$ cat src/rtl/aes_pkg.sv
// ----------------------------------------------------------------------------
// aes_pkg
// Shared definitions for the AES round controller slice: the controller FSM
// state encoding, the default round count, the width of the round and
// round-key index buses, and the helper that maps a round number onto the
// key-schedule index for either direction.
//
// Ports: none (package).
// Optional feature macro used by the slice: AES_ROUND_CTRL_DECRYPT_EN.
// ----------------------------------------------------------------------------
package aes_pkg;

    // Round count used when the controller is instantiated without NR.
    localparam int AES_NR_DEFAULT = 10;

    // Width of the round number and round-key index (covers 0..14).
    localparam int AES_CNT_W = 4;

    typedef logic [AES_CNT_W-1:0] round_t;

    // Controller sequence: wait, load the input block, middle rounds,
    // final round without mixcolumns, one-cycle completion.
    typedef enum logic [2:0] {
        IDLE  = 3'd0,
        LOAD  = 3'd1,
        ROUND = 3'd2,
        FINAL = 3'd3,
        DONE  = 3'd4
    } aes_state_t;

    // Encryption walks the key schedule forwards; decryption walks it
    // backwards, so the key index is mirrored around the round count.
    function automatic round_t keyIndex(input round_t rnd, input round_t nr, input logic mode);
        return mode ? round_t'(nr - rnd) : rnd;
    endfunction

endpackage

$ cat src/rtl/aes_round_ctrl_if.sv
// ----------------------------------------------------------------------------
// aes_round_ctrl_if
// Groups the request/handshake inputs and datapath-control outputs of the
// AES round controller.
//
// Signals:
//   start, decrypt, key_valid        requests into the controller
//   busy, done                       controller status
//   round, key_idx                   current round and requested key index
//   load_in, sub_en, mix_en,
//   state_we, inv                    datapath steering
//
// Modports:
//   master  the controller side (drives status and datapath controls)
//   slave   the requester / key schedule / datapath side
// ----------------------------------------------------------------------------
interface aes_round_ctrl_if;
    import aes_pkg::*;

    logic   start;
    logic   decrypt;
    logic   key_valid;
    logic   busy;
    logic   done;
    round_t round;
    round_t key_idx;
    logic   load_in;
    logic   sub_en;
    logic   mix_en;
    logic   state_we;
    logic   inv;

    modport master (
        input  start, decrypt, key_valid,
        output busy, done, round, key_idx,
        output load_in, sub_en, mix_en, state_we, inv
    );

    modport slave (
        output start, decrypt, key_valid,
        input  busy, done, round, key_idx,
        input  load_in, sub_en, mix_en, state_we, inv
    );

endinterface

$ cat src/rtl/aes_round_cnt.sv
// ----------------------------------------------------------------------------
// aes_round_cnt
// Round counter for the AES round controller. Clears to 0, increments by one
// when asked, holds otherwise, and saturates at NR so it can never wrap.
// Also produces the round-key index: the round itself when encrypting, and
// NR minus the round when decrypting.
//
// Parameters:
//   NR         rounds per block (2..14)
// Ports:
//   clk        clock, rising edge
//   rst_n      synchronous active-low reset
//   i_clr      force the round to 0
//   i_inc      advance the round by one (saturating)
//   i_mode     1 = decrypt key ordering, 0 = encrypt
//   o_round    current round number
//   o_keyIdx   key-schedule index for the current round
// ----------------------------------------------------------------------------
module aes_round_cnt
    import aes_pkg::*;
#(
    parameter int NR = AES_NR_DEFAULT
) (
    input  logic   clk,
    input  logic   rst_n,
    input  logic   i_clr,
    input  logic   i_inc,
    input  logic   i_mode,
    output round_t o_round,
    output round_t o_keyIdx
);

    localparam round_t LP_NR = round_t'(NR);

    round_t r_round;

    // Round register: clear has priority over increment, and the increment
    // is suppressed once NR is reached so the counter parks there.
    always_ff @(posedge clk) begin
        if (!rst_n) begin
            r_round <= '0;
        end else if (i_clr) begin
            r_round <= '0;
        end else if (i_inc && (r_round != LP_NR)) begin
            r_round <= r_round + round_t'(1);
        end
    end

    assign o_round  = r_round;
    assign o_keyIdx = keyIndex(r_round, LP_NR, i_mode);

endmodule

$ cat src/rtl/aes_round_ctrl.sv
// ----------------------------------------------------------------------------
// aes_round_ctrl
// Sequencer for an iterative AES datapath. After an accepted start it loads
// the input block (round 0), runs NR-1 full rounds, then a final round with
// mixcolumns bypassed, and pulses done for one cycle. Every step waits for
// the key schedule to present the requested round key (key_valid); while it
// is absent, the sequence stalls and the state register is not written.
//
// Optional feature: AES_ROUND_CTRL_DECRYPT_EN
//   defined   - decrypt is latched on start; key indices run NR..0 and inv
//               follows the latched direction while a block is in flight.
//   undefined - decrypt is ignored; the controller only encrypts, inv = 0.
//
// Parameters:
//   NR        rounds per block (2..14, default 10)
// Ports:
//   clk       clock, rising edge
//   rst_n     synchronous active-low reset (aborts any block in flight)
//   bus       aes_round_ctrl_if.master - requests, status, datapath controls
// ----------------------------------------------------------------------------
module aes_round_ctrl
    import aes_pkg::*;
#(
    parameter int NR = AES_NR_DEFAULT
) (
    input  logic             clk,
    input  logic             rst_n,
    aes_round_ctrl_if.master bus
);

    localparam round_t LP_LAST_MID = round_t'(NR - 1);

    if ((NR < 2) || (NR > 14)) begin : g_badNr
        $error("aes_round_ctrl: NR must be in 2..14");
    end

    aes_state_t r_state;
    aes_state_t w_nextState;
    logic       r_mode;

    round_t w_cntRound;
    round_t w_cntKeyIdx;
    logic   w_cntClr;
    logic   w_cntInc;

    logic   w_busy;
    logic   w_done;
    round_t w_round;
    round_t w_keyIdx;
    logic   w_loadIn;
    logic   w_subEn;
    logic   w_mixEn;
    logic   w_stateWe;
    logic   w_inv;

    // State register. A reset on any edge returns to IDLE, which also makes
    // every decoded output 0 on the following cycle and discards the block.
    always_ff @(posedge clk) begin
        if (!rst_n) begin
            r_state <= IDLE;
        end else begin
            r_state <= w_nextState;
        end
    end

`ifdef AES_ROUND_CTRL_DECRYPT_EN
    // Direction flag, captured only together with an accepted start so a
    // change on decrypt mid-block has no effect.
    always_ff @(posedge clk) begin
        if (!rst_n) begin
            r_mode <= 1'b0;
        end else if ((r_state == IDLE) && bus.start) begin
            r_mode <= bus.decrypt;
        end
    end
`else
    logic w_unusedDecrypt;

    assign w_unusedDecrypt = bus.decrypt;
    assign r_mode          = 1'b0;
`endif

    aes_round_cnt #(
        .NR (NR)
    ) u_roundCnt (
        .clk      (clk),
        .rst_n    (rst_n),
        .i_clr    (w_cntClr),
        .i_inc    (w_cntInc),
        .i_mode   (r_mode),
        .o_round  (w_cntRound),
        .o_keyIdx (w_cntKeyIdx)
    );

    // Next-state logic. Every working state advances only when the round key
    // it asked for is present; ROUND leaves for FINAL when the last full round
    // (NR-1) completes, so FINAL always runs with round = NR.
    always_comb begin
        w_nextState = r_state;
        unique case (r_state)
            IDLE:    if (bus.start) w_nextState = LOAD;
            LOAD:    if (bus.key_valid) w_nextState = ROUND;
            ROUND:   if (bus.key_valid && (w_cntRound == LP_LAST_MID)) w_nextState = FINAL;
            FINAL:   if (bus.key_valid) w_nextState = DONE;
            DONE:    w_nextState = IDLE;
            default: w_nextState = IDLE;
        endcase
    end

    // Output decode. The round counter is cleared in IDLE and DONE so each
    // block starts from round 0, and advances on each consumed key in LOAD
    // and ROUND. Round and key index are forced to 0 in IDLE because the
    // decrypt mapping would otherwise show NR there.
    always_comb begin
        w_busy    = 1'b0;
        w_done    = 1'b0;
        w_round   = '0;
        w_keyIdx  = '0;
        w_loadIn  = 1'b0;
        w_subEn   = 1'b0;
        w_mixEn   = 1'b0;
        w_stateWe = 1'b0;
        w_inv     = 1'b0;
        w_cntClr  = 1'b0;
        w_cntInc  = 1'b0;
        unique case (r_state)
            IDLE: begin
                w_cntClr = 1'b1;
            end
            LOAD: begin
                w_busy    = 1'b1;
                w_round   = w_cntRound;
                w_keyIdx  = w_cntKeyIdx;
                w_loadIn  = 1'b1;
                w_stateWe = bus.key_valid;
                w_inv     = r_mode;
                w_cntInc  = bus.key_valid;
            end
            ROUND: begin
                w_busy    = 1'b1;
                w_round   = w_cntRound;
                w_keyIdx  = w_cntKeyIdx;
                w_subEn   = 1'b1;
                w_mixEn   = 1'b1;
                w_stateWe = bus.key_valid;
                w_inv     = r_mode;
                w_cntInc  = bus.key_valid;
            end
            FINAL: begin
                w_busy    = 1'b1;
                w_round   = w_cntRound;
                w_keyIdx  = w_cntKeyIdx;
                w_subEn   = 1'b1;
                w_stateWe = bus.key_valid;
                w_inv     = r_mode;
            end
            DONE: begin
                w_busy   = 1'b1;
                w_done   = 1'b1;
                w_round  = w_cntRound;
                w_keyIdx = w_cntKeyIdx;
                w_cntClr = 1'b1;
            end
            default: begin
                w_cntClr = 1'b1;
            end
        endcase
    end

    assign bus.busy     = w_busy;
    assign bus.done     = w_done;
    assign bus.round    = w_round;
    assign bus.key_idx  = w_keyIdx;
    assign bus.load_in  = w_loadIn;
    assign bus.sub_en   = w_subEn;
    assign bus.mix_en   = w_mixEn;
    assign bus.state_we = w_stateWe;
    assign bus.inv      = w_inv;

endmodule

$ cat src/flat_wrapper.sv
// flat-port wrapper written by rule: the top's interface ports become plain ports
module aes_round_ctrl_flat import aes_pkg::*;
#(
    parameter int NR = AES_NR_DEFAULT
)
  (clk, rst_n, bus_start, bus_decrypt, bus_key_valid, bus_busy, bus_done, bus_round, bus_key_idx, bus_load_in, bus_sub_en, bus_mix_en, bus_state_we, bus_inv);
  aes_round_ctrl_if bus_i ();
  input  logic clk;
  input  logic rst_n;
  input wire logic [$bits(bus_i.start)-1:0] bus_start;
  input wire logic [$bits(bus_i.decrypt)-1:0] bus_decrypt;
  input wire logic [$bits(bus_i.key_valid)-1:0] bus_key_valid;
  output wire logic [$bits(bus_i.busy)-1:0] bus_busy;
  output wire logic [$bits(bus_i.done)-1:0] bus_done;
  output wire logic [$bits(bus_i.round)-1:0] bus_round;
  output wire logic [$bits(bus_i.key_idx)-1:0] bus_key_idx;
  output wire logic [$bits(bus_i.load_in)-1:0] bus_load_in;
  output wire logic [$bits(bus_i.sub_en)-1:0] bus_sub_en;
  output wire logic [$bits(bus_i.mix_en)-1:0] bus_mix_en;
  output wire logic [$bits(bus_i.state_we)-1:0] bus_state_we;
  output wire logic [$bits(bus_i.inv)-1:0] bus_inv;
  assign bus_i.start = bus_start;
  assign bus_i.decrypt = bus_decrypt;
  assign bus_i.key_valid = bus_key_valid;
  assign bus_busy = bus_i.busy;
  assign bus_done = bus_i.done;
  assign bus_round = bus_i.round;
  assign bus_key_idx = bus_i.key_idx;
  assign bus_load_in = bus_i.load_in;
  assign bus_sub_en = bus_i.sub_en;
  assign bus_mix_en = bus_i.mix_en;
  assign bus_state_we = bus_i.state_we;
  assign bus_inv = bus_i.inv;
  aes_round_ctrl #(.NR(NR)) u_core (.clk(clk), .rst_n(rst_n), .bus(bus_i));
endmodule
$ cat config.mk
export PLATFORM = asap7
export DESIGN_NAME = aes_round_ctrl_flat
export DESIGN_NICKNAME = d
export VERILOG_FILES = /design/src/rtl/aes_pkg.sv /design/src/rtl/aes_round_ctrl_if.sv /design/src/rtl/aes_round_cnt.sv /design/src/rtl/aes_round_ctrl.sv /design/src/flat_wrapper.sv
export SDC_FILE = /design/constraint.sdc
export NUM_CORES = 1
export LEC_CHECK = 0
export BUFFER_PORTS_ARGS = -buffer_cell BUFx2_ASAP7_75t_R
export CAP_MARGIN = 10
export CORE_AREA = 1 1 5.1 5.3
export CORNER = TC
export CTS_CLUSTER_SIZE = 24
export DETAILED_ROUTE_END_ITERATION = 16
export DIE_AREA = 0 0 6.1 6.3
export GPL_ROUTABILITY_DRIVEN = 0
export PLACE_DENSITY = 0.7
export RECOVER_POWER = 25
export SYNTH_ARGS = -nofsm -noshare
export SYNTH_HDL_FRONTEND = slang
export SYNTH_SLANG_ARGS = --single-unit
$ cat constraint.sdc
# times in ps, capacitances in fF
create_clock -name clk -period 240 [get_ports clk]
set_clock_uncertainty 10 [all_clocks]
set_input_delay 48 -clock clk [delete_from_list [all_inputs] [get_ports clk]]
set_output_delay 48 -clock clk [all_outputs]
set_load 2 [all_outputs]
## Word level (Yosys, flattened, before mapping)

Cells that the tools add are included.
W data, S select, Z words.

| word-level totals | value |
|---|---|
| flip-flop bits (word level) | 7 |
| input bits | 5 |
| output and inout bits | 15 |
| logic and storage cells | 35 |

| operators by class | value |
|---|---|
| add/sub/neg operators | 1 |
| equal/unequal tests | 10 |
| mux-type cells | 13 |
| reductions and logical operators | 9 |

Operators by type and width:

| cell | number |
|---|---|
| $mux W3 | 4 |
| $pmux W3 S4 | 1 |
| $mux W1 | 7 |
| $eq A3 B2 Y1 const B | 2 |
| $ne A2 B2 Y1 const B | 3 |
| $add A4 B1 Y4 const B | 1 |
| $eq A4 B4 Y1 const B | 1 |
| $mux W4 | 1 |
| $ne A4 B4 Y1 const B | 1 |
| $reduce_and A4 Y1 | 1 |
| $reduce_or A2 Y1 | 2 |
| $reduce_or A4 Y1 | 1 |
| $eq A3 B1 Y1 const B | 1 |
| $eq A3 B3 Y1 const B | 1 |
| $logic_not A3 Y1 | 1 |
| $reduce_or A3 Y1 | 1 |
| $logic_and A1 B1 Y1 | 2 |
| $ne A2 B1 Y1 const B | 1 |
| $reduce_and A2 Y1 | 1 |

## Depth between registers and ports, before layout

| depth | value |
|---|---|
| depth in word-level cells | 4 |
| depth in mapped cells | 5 |
| mapped depth without buffers | 4 |

## Cells and area by module

A second synthesis with hierarchy kept.

| second synthesis, totals | value |
|---|---|
| cells, all modules | 70 |
| area total of the unflattened synthesis | 8.179 µm² |

Modules (own cells, without submodules):

| module | times used | cells each | area an instance (µm²) | sequential area each (µm²) |
|---|---|---|---|---|
| aes_round_cnt | 1 | 33 | 4.199 | 1.166 |
| aes_round_ctrl | 1 | 37 | 3.980 | 0.875 |

## Worst setup path after synthesis

No wires, ideal clock.

| timing path | value |
|---|---|
| path type | register to output |
| start | reg u_core.r_state[0] |
| end | out bus_round[1] |
| arrival time | 202.9 ps |
| data required time | 182.0 ps |
| setup slack | -20.9 ps |
| cell stages (with the launch flop) | 5 |
| buffers on the path | 1 |
| cell sequence | DFFHQNx1 > NAND2x1 > XNOR2x2 > NOR2x1 > BUFx2 |

| between the ends | value |
|---|---|
| word-level cells in the longest chain between the ends | 3 |
| elaborated cells between the ends (all ways) | 6 |
| those cells by class | eq/ne: 4; mux: 1; reduce/logical: 1 |

Ends and longest elaborated chain:

| item | line | RTL |
|---|---|---|
| from (decl) | aes_round_ctrl.sv:37 | `aes_state_t r_state;` |
| from (signal assigned) | aes_round_ctrl.sv:62 | `r_state <= w_nextState;` |
| $eq A3 B3 Y1, or another cell as far along | n/a |  |
| $reduce_or A4 Y1 (no source line) * | n/a |  |
| $mux W4 * | n/a |  |
| to (decl) | flat_wrapper.sv:15 | `output wire logic [$bits(bus_i.round)-1:0] bus_round;` |

Every way passes the cells marked *; elsewhere a longest branch is shown, timed or not.

## Worst setup path in the final report

| timing path | value |
|---|---|
| start | reg u_core.r_state[1] |
| end | out bus_round[1] |

| between the ends | value |
|---|---|
| word-level cells in the longest chain between the ends | 3 |
| elaborated cells between the ends (all ways) | 6 |
| those cells by class | eq/ne: 4; mux: 1; reduce/logical: 1 |

Ends and longest elaborated chain:

| item | line | RTL |
|---|---|---|
| $eq A3 B3 Y1, or another cell as far along | aes_round_ctrl.sv:126 | `unique case (r_state)` |
| $reduce_or A4 Y1 (no source line) * | n/a |  |
| $mux W4 * | aes_round_ctrl.sv:126 |  |

Marked as above.

==> impl_metrics.tcl <==
set metrics [dict create \
    startpoint "u_core.r_state[1]" \
    synth_area_per_cell_sq_um 0.112 \
    rows 15 \
    leakage_nw 10.8 \
    fin_nets 91 \
    dr_total_vias 592 \
    cts_buffers 3 \
    synthArstFlopShare_pct 0 \
    endpoint_kind "output port" \
    fin_area_sq_um 10.1 \
    antennaDiodeCount 0 \
    cts_num_sinks 7 \
    ys_seq_area_share_pct 30.4 \
    hp-class "input pin to register" \
    setup_viol 16 \
    slew_viol_final 0 \
    path_class "register to output port" \
    period_needed_ps 264 \
    syn_area_sq_um 6.72 \
    detailed_place_hpwl_microns 108 \
    hp-start "rst_n" \
    grt_overflow 0 \
    syn2layout_area_growth_pct 50.3 \
    dp.cells 105 \
    worst-path-max-fanout 5 \
    relSlewSlack_pct 81.9 \
    wl_per_cell_microns 1.28 \
    grt_first_pass_wirelength_microns 238 \
    ctsRootBufferMaster "BUFx2" \
    finalHoldViolCount 0 \
    synthCells 60 \
    finalWirelength_microns 147 \
    drive_gt1_share_pct 50.6 \
    grt_pass1_vias 583 \
    yosys_most_used_dff "DFFHQNx1" \
    grtUsageTotal_pct 5.04 \
    violations "setup timing" \
    htreeDepth 1 \
    synth_area_leader_cell "DFFHQNx1" \
    peakVddDrop_mv 2.65 \
    crit_arrival_ps 206 \
    power_density_nw_per_um2 11800 \
    firstDrtPassIters 2 \
    die_w_microns 6.10 \
    tightest_slew_ps 57.9 \
    finalCritPeriodShare_pct 110 \
    rr_startpoint "u_core.r_state[0]" \
    fin_cells 115 \
    drtAntennaViolNets 0 \
    io_pins 20 \
    dieArea_sq_um 38.4 \
    fin_tns_setup_ps -268 \
    drc_errors 0 \
    grt_max_degree 10 \
    initial_core_util_pct 41.0 \
    drt_iter0_drc 10 \
    max_freq_ghz 3.79 \
    avgViaCountPerCell 5.15 \
    drv_cap 0 \
    cts_tree "built" \
    synth_seq_cells 7 \
    status "finished, violations left" \
    place_area_sq_um 8.75 \
    cts_buffer_depth 2 \
    port_buffers 17 \
    rsz0062_at_grt "true" \
    core-area_sq_um 16.4 \
    ys_types 19 \
    worstSetupStartpointType "register" \
    setup_slack_ps -23.5 \
    worstPathRequired_ps 182 \
    synthTopCellsByArea "DFFHQNx1 (30%), AND3x1 (12%), NOR2x1 (7.8%)" \
    finish.utilization_pct 61.6 \
    ys_warn_count 1 \
    syn-num-nets 65 \
    r2r_slack_ps -22 \
    synth_top_area_share_pct 30.4 \
    clkTransAtPathRegs_ps 17 \
    clk_latency_ps 38 \
    chipHeight_microns 6.30 \
]
[worst paths after layout]
| path | endpoint | cells past startpoint |
|---|---|---|
| max reg2reg | u_core.u_roundCnt.o_round[3] | 6 |
| min reg2reg | u_core.u_roundCnt.o_round[2] | 2 |
| min | u_core.r_state[2] | 2 |
| max | bus_round[1] | 4 |
[placed cells by master, fill, tap and decap left out]
cell type	instances
XNOR2x2	1
OR3x1	1
OR5x1	2
OA211x2	3
NOR2x1	6
TIELOx1	1
AO21x1	1
XNOR2x1	1
INVx4	2
BUFx2	11
BUFx6f	4
INVx2	1
DFFHQNx1	7
INVx1	5
AND2x4	2
OA21x2	2
OR4x1	2
AND4x1	2
XOR2x2	1
BUFx3	16
NAND2x1	5
AND3x1	9
[layout make-up]
class	count	area [sq um]
Clock buffer	4	0.292
Fill cell	94	6.30
Inverter	8	0.452
Multi-Input combinational cell	38	3.91
Sequential cell	7	2.04
Tap cell	30	0.875
Tie cell	1	0.0437
Timing Repair Buffer	27	2.49
[synth_stat cells, types with 2 or more instances]
library cell / count
BUFx2: 6
OA21x2: 2
OA211x2: 3
AND4x1: 2
AND3x1: 9
OR4x1: 2
OR5x1: 2
INVx1: 8
DFFHQNx1: 7
NAND2x1: 5
NOR2x1: 6
[metal layers]
| layer | GRT usage [%] | vias to the layer above | part of all wire (%) | wire, microns |
|---|---|---|---|---|
| M2 | 9.01 | 310 | 33 | 49 |
| M3 | 9.52 | 31 | 50 | 73 |
| M5 | 3.05 | 0 | 2.7 | 4 |
| M6 | 0 | 0 | 0 | 0 |
| M7 | 0 | - | 0 | 0 |
| M1 | - | 244 | - | - |
| M4 | 3.33 | 7 | 13 | 19 |
[what timing repair did]
action | 4_1_cts | 5_1_grt
hold buffers | 0 | 0
setup buffers | 5 | 1
endpoints found under the setup margin | 14 | 15
hold endpoints to repair | 0 | 0
gates resized for setup | 25 | 1
pin swaps | 3 | 4
gates cloned | 0 | 0
[sequential cells by signal, indices dropped and copies added, names as in the netlist]
signal / count
u_core.u_roundCnt.o_round: 4
u_core.r_state: 3
[stage by stage]
stage                     hold WS [ps]  power (mW)  setup WS [ps]
final                             24.0       0.119          -23.5
after global routing              22.8       0.123          -31.6
after CTS                         23.1       0.116          -23.9
after detailed placement          65.1      0.0757           6.80
after global placement            65.4      0.0754           7.68
after floorplan                   40.8      0.0649          -18.5
[logic make-up (layout without fill, tap and decap cells)]
| group | count (synthesis) | after routing | share of synthesized area [%] |
|---|---|---|---|
| flops | 7 | 7 | 30.4 |
| xor+xnor | 3 | 3 | 7.38 |
| simple gates | 29 | 29 | 40.3 |
| buf+inv | 14 | 39 | 11.7 |
| other cells | 1 | 1 | 0.651 |
| compound gates | 6 | 6 | 9.54 |
[critical path: stages, from the launching register on]
cell and delay [ps]:
DFFHQNx1 56, NAND2x1 23, XNOR2x2 47, NOR2x1 16
BUFx2 24
[report_power, final]
group,switching [mW],total (mW),internal (mW)
clock network,0.0137,0.0305,0.0168
registers,0.00135,0.0387,0.0373
logic,0.0228,0.0498,0.0270
(Power assumes the default switching activity.)
